### src/rtl/rng_pkg.sv
// Shared types and constants for the RNG arbiter and other LFSR consumers.
package rng_pkg;

  // Arbiter FSM states: warm-up (discarding words) or serving requesters.
  typedef enum logic {
    WARM  = 1'b0,
    SERVE = 1'b1
  } state_t;

  // Default 16-bit feedback tap mask and reset seed.
  localparam logic [15:0] DEF_TAPS = 16'b1011010000000000;
  localparam logic [15:0] DEF_SEED = 16'hcafe;

  // Ceiling log2, with clog2(1) = 0.
  function automatic int clog2(input int value);
    int r;
    r = 0;
    while ((1 << r) < value) begin
      r = r + 1;
    end
    return r;
  endfunction

endpackage

### src/rtl/lfsr_advance_n.sv
// Combinational N-step advance of an XNOR-feedback Fibonacci LFSR.
// All-ones is the lockup state; callers must keep it out of the register.
module lfsr_advance_n
  import rng_pkg::*;
#(
  parameter int              LENGTH = 16,
  parameter int              N      = 8,
  parameter logic [LENGTH-1:0] TAPS = DEF_TAPS
) (
  input  logic [LENGTH-1:0] s,
  output logic [LENGTH-1:0] s_next
);

  // stage[k] is the state after k single steps.
  logic [LENGTH-1:0] stage [0:N];

  assign stage[0] = s;

  // Unrolled chain of single steps: shift left, XNOR of tapped bits enters at bit 0.
  for (genvar gi = 0; gi < N; gi++) begin : g_step
    assign stage[gi+1] = {stage[gi][LENGTH-2:0], ~^(stage[gi] & TAPS)};
  end

  assign s_next = stage[N];

endmodule

### src/rtl/rng_arbiter.sv
// Round-robin arbiter sharing one LFSR among NREQ sampling units.
// Each grant delivers the top N bits of the pre-advance state, then the LFSR
// advances N steps. An optional warm-up discards WARMUP words after reset or reseed.
module rng_arbiter
  import rng_pkg::*;
#(
  parameter int                NREQ   = 4,
  parameter int                LENGTH = 16,
  parameter int                N      = 8,
  parameter logic [LENGTH-1:0] TAPS   = DEF_TAPS,
  parameter logic [LENGTH-1:0] SEED   = DEF_SEED,
  parameter int                WARMUP = 4
) (
  input  logic              clk,
  input  logic              rst_n,
  input  logic [NREQ-1:0]   req,
  input  logic              seed_load,
  input  logic [LENGTH-1:0] seed_in,
  output logic [NREQ-1:0]   gnt,
  output logic [N-1:0]      rdata,
  output logic              rvalid,
  output logic              busy
);

  localparam int     PW        = clog2(NREQ);
  localparam int     WCW       = clog2(WARMUP + 2);
  localparam state_t RST_STATE = (WARMUP > 0) ? WARM : SERVE;

  state_t            state_reg;
  logic [LENGTH-1:0] lfsr_reg;
  logic [LENGTH-1:0] lfsr_adv;
  logic [PW-1:0]     ptr_reg;
  logic [PW-1:0]     ptr_next;
  logic [WCW-1:0]    warm_cnt_reg;

  logic              found;
  logic [PW-1:0]     win;
  logic [NREQ-1:0]   win_onehot;
  logic [PW:0]       pick_sum;
  logic [PW-1:0]     pick_idx;

  lfsr_advance_n #(
    .LENGTH (LENGTH),
    .N      (N),
    .TAPS   (TAPS)
  ) u_adv (
    .s      (lfsr_reg),
    .s_next (lfsr_adv)
  );

  // Round-robin pick: scan upward from ptr, wrapping by compare so NREQ need not be a power of two.
  always_comb begin
    found    = 1'b0;
    win      = '0;
    pick_sum = '0;
    pick_idx = '0;
    for (int k = 0; k < NREQ; k++) begin
      pick_sum = {1'b0, ptr_reg} + (PW+1)'(k);
      if (pick_sum >= (PW+1)'(NREQ)) begin
        pick_sum = pick_sum - (PW+1)'(NREQ);
      end
      pick_idx = pick_sum[PW-1:0];
      if (!found && req[pick_idx]) begin
        found = 1'b1;
        win   = pick_idx;
      end
    end
  end

  assign win_onehot = NREQ'(1) << win;
  assign ptr_next   = (win == PW'(NREQ - 1)) ? '0 : win + PW'(1);

  // FSM, LFSR state and registered grant/data; reseed overrides everything but reset.
  always_ff @(posedge clk) begin
    if (!rst_n) begin
      state_reg    <= RST_STATE;
      lfsr_reg     <= SEED;
      ptr_reg      <= '0;
      warm_cnt_reg <= WCW'(WARMUP);
      gnt          <= '0;
      rdata        <= '0;
    end else if (seed_load) begin
      // An all-ones seed would lock the XNOR LFSR, so fall back to SEED.
      lfsr_reg     <= (&seed_in) ? SEED : seed_in;
      gnt          <= '0;
      warm_cnt_reg <= WCW'(WARMUP);
      state_reg    <= RST_STATE;
    end else begin
      case (state_reg)
        WARM: begin
          lfsr_reg     <= lfsr_adv;
          warm_cnt_reg <= warm_cnt_reg - WCW'(1);
          gnt          <= '0;
          if (warm_cnt_reg == WCW'(1)) begin
            state_reg <= SERVE;
          end
        end
        SERVE: begin
          if (found) begin
            gnt      <= win_onehot;
            rdata    <= lfsr_reg[LENGTH-1 -: N];
            lfsr_reg <= lfsr_adv;
            ptr_reg  <= ptr_next;
          end else begin
            gnt <= '0;
          end
        end
        default: begin
          state_reg <= RST_STATE;
        end
      endcase
    end
  end

  assign rvalid = |gnt;
  assign busy   = (state_reg == WARM);

endmodule

### config.mk
export PLATFORM = ihp-sg13g2
export DESIGN_NAME = rng_arbiter
export DESIGN_NICKNAME = d
export VERILOG_FILES = /design/src/rtl/rng_pkg.sv /design/src/rtl/lfsr_advance_n.sv /design/src/rtl/rng_arbiter.sv
export SDC_FILE = /design/constraint.sdc
export NUM_CORES = 1
export LEC_CHECK = 0
export BUFFER_PORTS_ARGS = -buffer_cell sg13g2_buf_2
export CORE_MARGIN = 18
export CORE_UTILIZATION = 38
export CTS_CLUSTER_SIZE = 4
export DETAILED_ROUTE_END_ITERATION = 8
export PLACE_DENSITY = 0.67
export SYNTH_ARGS = -nofsm -noshare
export SYNTH_HDL_FRONTEND = slang
export SYNTH_HIERARCHICAL = 1
export SYNTH_SLANG_ARGS = --single-unit
### constraint.sdc
create_clock -name clk -period 1.38 [get_ports clk]
set_input_delay 0.207 -clock clk [delete_from_list [all_inputs] [get_ports clk]]
set_output_delay 0.207 -clock clk [all_outputs]
set_load 0.01 [all_outputs]
### ihp-sg13g2_excerpts/config.mk
# Some lines of ihp-sg13g2/config.mk
# The design's config.mk overrides what is set with ?=.
export DONT_USE_CELLS += \
sg13g2_lgcp_1 \
sg13g2_sighold \
sg13g2_slgcp_1 \
sg13g2_dfrbp_2
export IO_PLACER_V ?= Metal2
export IO_PLACER_H ?= Metal3
export CORE_MARGIN ?= 17.5
export PLACE_DENSITY ?= 0.65
export MIN_ROUTING_LAYER    ?= Metal2
export MAX_ROUTING_LAYER    ?= Metal5
### ihp-sg13g2_excerpts/tech.lef
# Some lines of ihp-sg13g2/lef/sg13g2_tech.lef
LAYER Metal2
  TYPE ROUTING ;
  DIRECTION VERTICAL ;
  PITCH 0.48 ;
  WIDTH 0.20 ;
END Metal2
LAYER Metal3
  TYPE ROUTING ;
  DIRECTION HORIZONTAL ;
  PITCH 0.42 ;
  WIDTH 0.20 ;
END Metal3
LAYER Metal4
  TYPE ROUTING ;
  DIRECTION VERTICAL ;
  PITCH 0.48 ;
  WIDTH 0.20 ;
END Metal4
LAYER Metal5
  TYPE ROUTING ;
  DIRECTION HORIZONTAL ;
  PITCH 0.42 ;
  WIDTH 0.20 ;
END Metal5
# Some lines of ihp-sg13g2/lef/sg13g2_stdcell.lef
SITE CoreSite
  CLASS CORE ;
  SIZE 0.48 BY 3.78 ;
END CoreSite
### ihp-sg13g2_excerpts/setRC.tcl
# Some lines of ihp-sg13g2/setRC.tcl
# Resistance in kohm and capacitance in pF, per um of wire. Final timing uses extracted values instead.
set_layer_rc -layer Metal2 -resistance 2.53519E-03 -capacitance 1.69121E-04
set_layer_rc -layer Metal3 -resistance 1.54329E-03 -capacitance 1.82832E-04
set_layer_rc -layer Metal4 -resistance 6.31424E-04 -capacitance 1.66454E-04
set_layer_rc -layer Metal5 -resistance 6.84051E-04 -capacitance 8.57431E-05
set_wire_rc -signal -resistance 2.07259E-03 -capacitance 1.73072E-04
set_wire_rc -clock -resistance 2.48603E-03 -capacitance 1.44812E-04
### ihp-sg13g2_excerpts/cells.lib
/* Parts of the Liberty data used for synthesis and timing (excerpt, values as in the source). It
   holds, for a selection of cell families, the type with the most instances after synthesis (run
   1). It also covers part of the worst setup path after synthesis (run 1). Some of that path's arcs
   have their delay table, with only the index points near the path's slews and loads. Where several
   tables fit an arc's edges, the slowest sets its delay; tables that set no delay on this path are
   left out. Everything else is left out. */
/* ihp-sg13g2/lib/sg13g2_stdcell_typ_1p20V_25C.lib */
library (sg13g2_stdcell_typ_1p20V_25C) {
  delay_model : table_lookup;
  capacitive_load_unit (1,pf);
  leakage_power_unit : "1pW";
  time_unit : "1ns";
  voltage_unit : "1V";
  input_threshold_pct_fall : 50;
  input_threshold_pct_rise : 50;
  nom_temperature : 25;
  nom_voltage : 1.2;
  output_threshold_pct_fall : 50;
  output_threshold_pct_rise : 50;
  slew_lower_threshold_pct_fall : 20;
  slew_lower_threshold_pct_rise : 20;
  slew_upper_threshold_pct_fall : 80;
  slew_upper_threshold_pct_rise : 80;
  operating_conditions (sg13g2_stdcell_typ_1p20V_25C) {
    process : 1;
    temperature : 25;
    voltage : 1.2;
  }
  lu_table_template (TIMING_DELAY_7x7ds1) {
    variable_1 : input_net_transition;
    variable_2 : total_output_net_capacitance;
  }
  cell (sg13g2_a221oi_1) {
    area : 14.5152;
    cell_leakage_power : 157.856;
    pin (Y) {
      direction : "output";
      function : "!((A1*A2)+(B1*B2)+C1)";
    }
    pin (A1) {
      direction : "input";
      capacitance : 0.00296655;
      rise_capacitance : 0.00294125;
      fall_capacitance : 0.00299185;
    }
    pin (A2) {
      direction : "input";
      capacitance : 0.00300247;
      rise_capacitance : 0.00305076;
      fall_capacitance : 0.00295419;
    }
    pin (B1) {
      direction : "input";
      capacitance : 0.00292453;
      rise_capacitance : 0.00291621;
      fall_capacitance : 0.00293285;
    }
    pin (B2) {
      direction : "input";
      capacitance : 0.00302059;
      rise_capacitance : 0.00308525;
      fall_capacitance : 0.00295594;
    }
    pin (C1) {
      direction : "input";
      capacitance : 0.0028559;
      rise_capacitance : 0.00293337;
      fall_capacitance : 0.00277843;
    }
  }
  cell (sg13g2_and2_1) {
    area : 9.072;
    cell_leakage_power : 137.61;
    pin (X) {
      direction : "output";
      function : "(A*B)";
      timing () {
        related_pin : "B";
        timing_sense : positive_unate;
        timing_type : combinational;
        cell_fall (TIMING_DELAY_7x7ds1) {
          index_1 ("0.0186, 0.0966");
          index_2 ("0.001, 0.0234, 0.039");
          values ( \
            "0.0614448, 0.117965, 0.153018", \
            "0.0973659, 0.155017, 0.190214" \
          );
        }
      }
    }
    pin (A) {
      direction : "input";
      capacitance : 0.00254256;
      rise_capacitance : 0.00254437;
      fall_capacitance : 0.00254074;
    }
    pin (B) {
      direction : "input";
      capacitance : 0.00253612;
      rise_capacitance : 0.0025895;
      fall_capacitance : 0.00248274;
    }
  }
  cell (sg13g2_buf_4) {
    area : 14.5152;
    pin (X) {
      direction : "output";
      function : "A";
      timing () {
        related_pin : "A";
        timing_sense : positive_unate;
        timing_type : combinational;
        cell_rise (TIMING_DELAY_7x7ds1) {
          index_1 ("0.0186, 0.0966");
          index_2 ("0.001, 0.0936, 0.156");
          values ( \
            "0.0708627, 0.146472, 0.190494", \
            "0.112562, 0.189354, 0.233147" \
          );
        }
      }
    }
    pin (A) {
      direction : "input";
      capacitance : 0.00370215;
      rise_capacitance : 0.0038592;
      fall_capacitance : 0.00354511;
    }
  }
  cell (sg13g2_dfrbpq_1) {
    area : 48.9888;
    cell_leakage_power : 510.516;
    pin (Q) {
      direction : "output";
      function : "IQ";
      timing () {
        related_pin : "CLK";
        timing_sense : non_unate;
        timing_type : rising_edge;
        cell_rise (TIMING_DELAY_7x7ds1) {
          index_1 ("0.0186, 0.0966");
          index_2 ("0.001, 0.0234");
          values ( \
            "0.156312, 0.221556", \
            "0.193883, 0.259702" \
          );
        }
      }
    }
    pin (CLK) {
      direction : "input";
      capacitance : 0.00276968;
      rise_capacitance : 0.00296935;
      fall_capacitance : 0.00253673;
    }
    pin (D) {
      direction : "input";
      capacitance : 0.00141962;
      rise_capacitance : 0.00140953;
      fall_capacitance : 0.00142972;
    }
    pin (RESET_B) {
      direction : "input";
      capacitance : 0.00508666;
      rise_capacitance : 0.00509659;
      fall_capacitance : 0.00507838;
    }
    ff (IQ,IQN) {
      clear : "RESET_B'";
      clocked_on : "CLK";
      next_state : "D";
    }
  }
  cell (sg13g2_mux2_1) {
    area : 18.144;
    pin (X) {
      direction : "output";
      function : "(!S*A0)+(S*A1)";
      timing () {
        related_pin : "S";
        timing_sense : negative_unate;
        timing_type : combinational;
        when : "(A0 * !A1)";
        cell_fall (TIMING_DELAY_7x7ds1) {
          index_1 ("0.0186, 0.0966");
          index_2 ("0.001, 0.0234");
          values ( \
            "0.138607, 0.204684", \
            "0.171992, 0.237997" \
          );
        }
      }
    }
    pin (A0) {
      direction : "input";
      capacitance : 0.00278055;
      rise_capacitance : 0.00282301;
      fall_capacitance : 0.00273808;
    }
    pin (A1) {
      direction : "input";
      capacitance : 0.00288461;
      rise_capacitance : 0.0029269;
      fall_capacitance : 0.00284232;
    }
    pin (S) {
      direction : "input";
      capacitance : 0.00505031;
      rise_capacitance : 0.00509659;
      fall_capacitance : 0.00500403;
    }
  }
  cell (sg13g2_nor2_1) {
    area : 7.2576;
    cell_leakage_power : 82.9235;
    pin (Y) {
      direction : "output";
      function : "!(A+B)";
    }
    pin (A) {
      direction : "input";
      capacitance : 0.00304068;
      rise_capacitance : 0.00301218;
      fall_capacitance : 0.00306918;
    }
    pin (B) {
      direction : "input";
      capacitance : 0.00291906;
      rise_capacitance : 0.00299277;
      fall_capacitance : 0.00284534;
    }
  }
  cell (sg13g2_nor2b_2) {
    area : 12.7008;
    pin (Y) {
      direction : "output";
      function : "!(A+!B_N)";
      timing () {
        related_pin : "B_N";
        timing_sense : positive_unate;
        timing_type : combinational;
        cell_rise (TIMING_DELAY_7x7ds1) {
          index_1 ("0.0186, 0.0966");
          index_2 ("0.001, 0.0468");
          values ( \
            "0.0785573, 0.213982", \
            "0.116584, 0.252127" \
          );
        }
      }
    }
    pin (A) {
      direction : "input";
      capacitance : 0.00567165;
      rise_capacitance : 0.00582798;
      fall_capacitance : 0.00551533;
    }
    pin (B_N) {
      direction : "input";
      capacitance : 0.00268047;
      rise_capacitance : 0.00272502;
      fall_capacitance : 0.00263592;
    }
  }
  cell (sg13g2_xnor2_1) {
    area : 14.5152;
    cell_leakage_power : 194.767;
    pin (Y) {
      direction : "output";
      function : "!(A^B)";
    }
    pin (A) {
      direction : "input";
      capacitance : 0.00562179;
      rise_capacitance : 0.00565498;
      fall_capacitance : 0.0055886;
    }
    pin (B) {
      direction : "input";
      capacitance : 0.00508831;
      rise_capacitance : 0.00510961;
      fall_capacitance : 0.00506701;
    }
  }
}
### Yosys cells after proc, flatten, opt, wreduce, memory -nomap -nowiden

Index checks and enable logic that the tools add are counted.

| storage, ports and cells | value |
|---|---|
| input port bits | 23 |
| output and inout port bits | 14 |
| flip-flop bits (word level) | 34 |

| cells by class | value |
|---|---|
| muxes and demuxes | 29 |
| reductions and logical operators | 18 |
| bitwise gates (word level) | 3 |
| eq/ne operators | 3 |
| add/subtract/negate cells | 9 |
| shifts and indexed selects | 1 |
| $lt $le $gt $ge | 8 |

Operators with widths:

| kind | number |
|---|---|
| $reduce_xnor A16 Y1 | 8 |
| $mux W16 | 3 |
| $pmux W16 S2 | 1 |
| $mux W2 | 9 |
| $reduce_and A16 Y1 | 1 |
| $lt A2 B3 Y1 const B | 4 |
| $mux W1 | 10 |
| $ge A3 B3 Y1 const B | 3 |
| $bmux W1 S2 | 4 |
| $pmux W4 S2 | 1 |
| $sub A2 B1 Y2 const B | 4 |
| $add A2 B2 Y3 const B | 2 |
| $mux W4 | 1 |
| $reduce_or A4 Y1 | 1 |
| $shl A1 B2 Y4 const A | 1 |
| $add A2 B1 Y3 const B | 1 |
| $eq A3 B1 Y1 const B | 1 |
| $ge A2 B3 Y1 const B | 1 |
| $logic_and A1 B1 Y1 | 3 |
| $logic_not A1 Y1 | 3 |
| $ne A3 B2 Y1 const B | 1 |
| $not A1 Y1 | 3 |
| $reduce_and A3 Y1 | 1 |
| $sub A3 B1 Y3 const B | 1 |
| other kinds (3) | 3 |

### Depth between registers and ports, before layout

Gate-level depths: netlist (run 1).

| logic depth | value |
|---|---|
| depth in word-level cells | 17 |
| gate-level depth with buffers | 6 |
| mapped depth without buffers | 5 |

### Cells and area by module

The synthesis (run 1) kept the hierarchy.

Modules (own cells, without submodules):

| module | times used | seq. area each (um2) | cells each | area each (um2) |
|---|---|---|---|---|
| rng_arbiter | 1 | 1665.6 | 171 | 3077.1 |
| lfsr_advance_n | 1 | 0.0 | 26 | 319.3 |

### Worst setup path before layout (run 1)

OpenSTA, ideal clock, no wires.

| timing path | value |
|---|---|
| path kind | flip-flop to flip-flop |
| from | register state_reg |
| to | register rdata[3] |
| path slack | 0.378 ns |
| clock period less this slack | 1.002 ns |
| setup time | 0.117 ns |
| required time | 1.263 ns |
| stages on the path, launching flop included | 6 |
| arrival | 0.885 ns |
| path through | dfrbpq_1 -> nor2b_2 -> nor2b_2 -> buf_4 -> mux2_1 -> and2_1 |

| on the way | value |
|---|---|
| cells in the longest elaborated chain, start to end | 1 |

Ends and longest elaborated chain:

| what | line | source |
|---|---|---|
| start, declared | rng_arbiter.sv:29 | `state_t state_reg;` |
| start signal, assigned | rng_arbiter.sv:76 | `state_reg <= RST_STATE;` |
| start signal, assigned | rng_arbiter.sv:87 | `state_reg <= RST_STATE;` |
| start signal, assigned | rng_arbiter.sv:95 | `state_reg <= SERVE;` |
| $reduce_and A3 Y1 (no line) | -- |  |
| end signal, assigned | rng_arbiter.sv:101 | `rdata <= lfsr_reg[LENGTH-1 -: N];` |
| end, declared | rng_arbiter.sv:20 | `output logic [N-1:0] rdata,` |

No other way between the ends.
A chain may end at the register's enable or synchronous reset.

### Final worst setup path (run 1)

| timing path | value |
|---|---|
| from | register state_reg |
| to | register rdata[7] |

The elaborated chain is that of the path after synthesis.

### Cells and area after synthesis (run 1), for the excerpt's cell types

Instances and area:

| library cell | number | area of all instances (um2) |
|---|---|---|
| dfrbpq_1 | 34 | 1665.6 |
| xnor2_1 | 20 | 290.3 |
| and2_1 | 19 | 172.4 |
| nor2_1 | 18 | 130.6 |
| a221oi_1 | 16 | 232.2 |
| mux2_1 | 8 | 145.2 |
| nor2b_2 | 2 | 25.4 |
| buf_4 | 1 | 14.5 |
| types not in the excerpt (19) | 79 | 720.2 |
| total | 197 | 3396.5 |

### Slew, load and delay along the worst setup path after synthesis (run 1)

OpenSTA, ideal clock, no wires.

| launch | value |
|---|---|
| path kind | flip-flop to flip-flop |
| clock arrival at the launching flip-flop | 0.0000 ns |

Arcs:

| library cell | timing arc | edge in and out | input slew (ns) | fanout | output load (pF) | arc delay (ns) | output arrival (ns) |
|---|---|---|---|---|---|---|---|
| dfrbpq_1 | CLK->Q | rise->rise | 0.0000 | 5 | 0.0174 | 0.1951 | 0.1951 |
| nor2b_2 | B_N->Y | rise->rise | 0.0803 | 5 | 0.0166 | 0.1549 | 0.3500 |
| nor2b_2 | B_N->Y | rise->rise | 0.0869 | 4 | 0.0172 | 0.1596 | 0.5097 |
| buf_4 | A->X | rise->rise | 0.0911 | 10 | 0.0431 | 0.1445 | 0.6542 |
| mux2_1 | S->X | rise->fall | 0.0610 | 1 | 0.0025 | 0.1611 | 0.8153 |
| and2_1 | B->X | fall->fall | 0.0347 | 1 | 0.0014 | 0.0700 | 0.8853 |

| at the end point | value |
|---|---|
| arrival | 0.8853 ns |
| required time | 1.2629 ns |
| path slack | 0.3776 ns |

==> impl_metrics.tcl, run 1 <==
set metrics [dict create \
    outcome "finished clean" \
    drc 0 \
    finalCriticalPeriod_ps 1170 \
    maxCapViolCount 0 \
    core.rowCount 24 \
    synth_top_flop_cell "dfrbpq_1" \
    drt-initial-drc-count 64 \
    clockBufferDepth 2 \
    drive_above_1_share_pct 18.1 \
    area_growth_pct 20.4 \
    antennaDiodeCount 0 \
    setup-tns-final_ps 0 \
    cts_setup_buffers 0 \
    slew_headroom_pct 89.5 \
    min_path_type "in -> reg" \
    yosys.area.top_type "dfrbpq_1" \
    fanout_violations 0 \
    crit_chain "nor2b_2, nor2b_2, buf_4, mux2_1, and2_1" \
    critPathLaunchType "flip-flop" \
    tightest_slew_ps 262 \
    skew_ps 3.22 \
    finalSetupViolCount 0 \
    period_share_pct 84.8 \
    clock.fmax_ghz 0.854 \
    fp.coreArea_um2 8530 \
    synth.avg_cell_area_um2 17.2 \
    cts_num_sinks 34 \
    maxSlewViolCount 0 \
    p_per_area_nw_per_um2 518 \
    die-area_um2 17000 \
    grt_pass1_vias 1565 \
    grt_antenna_before_repair 0 \
    tritoncts "built" \
    grt_pass1_wl_um 9770 \
    fp.dieW_um 131 \
    grt_max_degree 9 \
    synth_cells 197 \
    nets 295 \
    final_cells 276 \
    netlist_area_um2 3400 \
    worstPathRequired_ps 1490 \
    root_buffer "buf_4" \
    slowest_stage "dfrbpq_1" \
    cts_made_buffers 9 \
    final_hold_viol_count 0 \
    worstSetupPathType "reg -> reg" \
    crit_path_end_kind "flip-flop" \
    crit_arrival_ps 1280 \
    place_ws_ps 162 \
    crit_family "simple AND/OR/NAND/NOR gates" \
    rsz0062_at_grt "no" \
    synth_area_leaders "dfrbpq_1 49%, xnor2_1 8.5%, a221oi_1 6.8%" \
    crit_buf_inv 1 \
    clkTransAtPathRegs_ps 40 \
    largest_reg_flops 16 \
    critPathMaxFanout 8 \
    critPathMaxStageDelay_ps 230 \
    yosysUniqueCellTypes 27 \
    via_count 1503 \
    dpl.hpwl_um 4980 \
    wl_um 6130 \
    initial_core_util_pct 39.8 \
    wl_per_cell_um 22.2 \
    cpMostUsedCell "nor2b_2" \
    via_per_inst 5.45 \
    htree_levels 3 \
    clk_latency_ps 220 \
    ant_nets 0 \
    cts_resized 0 \
    first_pass_iters 4 \
    die_h_um 131 \
    gp_congestion 0.502 \
    yosysWarnings 4 \
    p_leak_nw 290 \
    portBuffers 36 \
    tap_cells 0 \
    synth_seq_cells 34 \
    grt_overflow 0 \
    yosysTopAreaCellShare_pct 49.0 \
    fin_ws_ps 209 \
    postCtsHoldBufs 0 \
    vdd_drop_max_mv 3.90 \
    ys_seq_area_share_pct 49.0 \
    track_usage_pct 5.25 \
    io_pins 37 \
    place_inst 261 \
]
==> report_power, final <==
part           switching [mW]  internal, mW
Clock                   0.232         0.251
Sequential             0.0336          1.37
Combinational           0.116         0.113
==> metal layers <==
metal,vias up,track usage (%),routed length [um]
Metal2,654,13.3,3180
Metal5,-,0,0
Metal1,824,-,-
Metal4,0,0,125
Metal3,25,8.37,2830
==> per-stage QoR <==
step,area [um^2],power [mW],hold slack [ps],utilization [%]
2_1_floorplan,3640,1.58,310,-
3_3_place_gp,3920,1.64,326,46.0
3_5_place_dp,3920,1.64,335,46.0
4_1_cts,4090,2.13,183,47.9
5_1_grt,4090,2.21,178,47.9
6_report,4090,2.12,191,47.9
==> logic make-up after synthesis <==
kind of cell / synth area share (%)
buffers and inverters: 4.86
flip-flops: 49.0
other: 0.214
XOR/XNOR: 9.40
AND/OR/NAND/NOR: 19.4
multiplexers: 4.27
AO/OA/AOI/OAI: 12.8
==> area by class of cell <==
cell class / count / area (um^2)
Sequential cell: 34 / 1670
Inverter: 6 / 32.7
Timing Repair Buffer: 48 / 421
Tie cell: 34 / 247
Clock buffer: 9 / 131
Multi-Input combinational cell: 139 / 1560
Clock inverter: 6 / 32.7
Fill cell: 537 / 4450
==> path summary, 6_finish.rpt <==
check	from	endpoint	cells past startpoint	slack (ps)
worst min register to register	warm_cnt_reg[1]	warm_cnt_reg[1]	2	350
worst min-delay path	rst_n	ptr_reg[0]	2	190
worst max-delay path	state_reg	rdata[7]	5	210
worst max register to register	state_reg	rdata[7]	5	210
==> cell usage in the layout, fill, tap and decap left out <==
cell and instances:
nor2b_1 9, nand2b_1 3, a22oi_1 2, buf_2 36, nor4_1 1, nand4_1 4
nor2b_2 2, nand2_2 1, o21ai_1 16, or4_1 1, inv_1 12, and2_1 19
nor3_1 4, xor2_1 2, nor2_1 18, dfrbpq_1 34, or2_1 2, a221oi_1 16
a21oi_1 4, nor4_2 1, tiehi 34, buf_4 10, mux2_1 8, nand2_1 2
buf_1 11, xnor2_1 20, and3_1 4
==> Yosys cell counts, types with 4 or more instances <==
cell type and instances:
a221oi_1 16, nand4_1 4, and2_1 19, dfrbpq_1 34
nor3_1 4, mux2_1 8, a21oi_1 4, o21ai_1 16
xnor2_1 20, buf_1 15, nor2_1 18, inv_1 6
and3_1 4, nor2b_1 9
(Power assumes the default switching activity.)
==> inputs of run 2 (changes only) <==
Settings changed: ABC_AREA set to 1.
Clock period 1.38 ns to 1 ns, I/O delays scaled along.
==> impl_metrics.tcl, run 2 <==
set metrics [dict create \
    netlist_area_um2 4200 \
    grt_pass1_vias 2104 \
    crit_arrival_ps 1240 \
    critPathLaunchType "flip-flop" \
    track_usage_pct 5.73 \
    min_path_type "in -> reg" \
    final_hold_viol_count 0 \
    yosys.area.top_type "dfrbpq_1" \
    worstSetupPathType "reg -> reg" \
    fanout_violations 0 \
    synth_area_leaders "dfrbpq_1 40%, o21ai_1 8.4%, a21oi_1 7.1%" \
    synth_common_cells "41 x nand2_1, 39 x o21ai_1, 34 x dfrbpq_1" \
    grt_antenna_before_repair 0 \
    rsz0062_at_grt "yes" \
    antennaDiodeCount 0 \
    drt-initial-drc-count 119 \
    clk_latency_ps 240 \
    skew_ps 9.81 \
    rrSetupSlack_ps -140 \
    largest_reg_flops 16 \
    maxSlewViolCount 0 \
    portBuffers 36 \
    drc 0 \
    fp.coreArea_um2 10700 \
    clockBufferDepth 2 \
    synth_cells 294 \
    critPathMaxFanout 7 \
    vdd_drop_max_mv 9.69 \
    tap_cells 0 \
    dpl.hpwl_um 6100 \
    wl_per_cell_um 20.4 \
    fill_cells 656 \
    tightest_slew_ps 258 \
    outcome "complete, but fails checks" \
    clkTransAtPathRegs_ps 50 \
    cts_num_sinks 34 \
    synth.avg_cell_area_um2 14.3 \
    cts_made_buffers 9 \
    ys_seq_area_share_pct 39.7 \
    final_cells 403 \
    first_pass_iters 4 \
    postCtsHoldBufs 0 \
    yosysTopAreaCellShare_pct 39.7 \
    gp_congestion 0.527 \
    nets 422 \
    yosysMostFrequentCell "nand2_1" \
    mostFrequentLayoutCells "39 x o21ai_1, 39 x buf_2, 34 x nand2_1, 34 x tiehi, 33 x dfrbpq_1" \
    worstPathRequired_ps 1100 \
    via_count 2091 \
    via_per_inst 5.19 \
    maxCapViolCount 0 \
    crit_path_end_kind "flip-flop" \
    root_buffer "buf_4" \
    yosys.area_share.simple_pct 22.1 \
    p_total_mw 3.06 \
    synthXorXnorAreaFrac_pct 10.0 \
    violations "negative setup slack" \
    synth_compound_area_share_pct 16.6 \
    p_leak_nw 356 \
    fin_ws_ps -143 \
    synth_mux_area_share_pct 0 \
    initial_core_util_pct 39.3 \
    place_ws_ps -140 \
    grt_max_degree 9 \
    whs_ps 103 \
    yosysUniqueCellTypes 25 \
    area_growth_pct 29.4 \
    synth_top_flop_cell "dfrbpq_1" \
    die-area_um2 19900 \
    p_per_area_nw_per_um2 563 \
    grt_pass1_wl_um 12500 \
    io_pins 37 \
    finalSetupViolCount 30 \
    tritoncts "built" \
    drive_above_1_share_pct 29.5 \
    slew_headroom_pct 89.7 \
    ant_nets 0 \
    die_h_um 141 \
    fp.dieW_um 141 \
    core.rowCount 27 \
    wl_um 8230 \
    grt_overflow 0 \
    finalCriticalPeriod_ps 1140 \
    htree_levels 3 \
    place_inst 376 \
    yosysWarnings 4 \
    synth_comb_area_leader "simple AND/OR/NAND/NOR gates" \
    period_share_pct 114 \
    synth_seq_cells 34 \
    clock.fmax_ghz 0.875 \
]
run 2: routing by layer:
metal	up-vias	track usage, %	wire (um)
Metal2	905	14.4	4560
Metal1	1156	-	-
Metal3	30	8.72	3460
Metal4	0	0.519	219
Metal5	-	0	0
run 2: critical path, stage by stage (launching register included):
cell and delay [ps]:
dfrbpq_2 220, buf_8 100, nand2_2 30, o21ai_1 60
nor2_2 90, buf_2 100, nand4_1 160, nand2_2 60
nor2b_2 50, buf_2 80, nor3_2 80
run 2: through the flow:
step                util (%)  instance area [um^2]  setup TNS, ps
detailed placement      44.4                  4740          -2110
finish                  50.8                  5430          -2460
global placement        44.4                  4740          -1130
floorplan                  -                  4440              0
CTS                     47.2                  5040          -1170
global route            50.8                  5430          -4950
run 2: final cells by class:
type                    instances  area, um^2  share of cell area [%]
repair buffers                 85        1000                    18.5
clock inverters                 6        32.7                   0.602
inverters                      25         160                    2.94
clock buffers                   9         131                    2.41
flip-flops and latches         34        1670                    30.7
multi-input cells             210        2190                    40.3
tie cells                      34         247                    4.55
run 2: cells by family after synthesis:
group	count (synthesis)
buf+inv	49
xor+xnor	29
compound gates	75
flops	34
other cells	1
simple gates	106
run 2: worst paths after layout:
kind | depth (start not counted) | to | startpoint
setup / recovery | 10 | gnt[2] | ptr_reg[0]
hold / removal | 3 | lfsr_reg[0] | seed_in[0]
setup reg to reg | 10 | gnt[2] | ptr_reg[0]
hold reg to reg | 2 | rdata[6] | rdata[6]
run 2: timing repair:
item | in CTS | in global routing
setup buffers | 4 | 8
pin swaps | 12 | 9
gates resized for setup | 17 | 39
setup endpoints to repair | 30 | 30
gates cloned | 0 | 0
run 2: power by group:
part,internal [mW],switching (mW)
clock network,0.347,0.350
registers,1.87,0.0649
logic,0.205,0.221
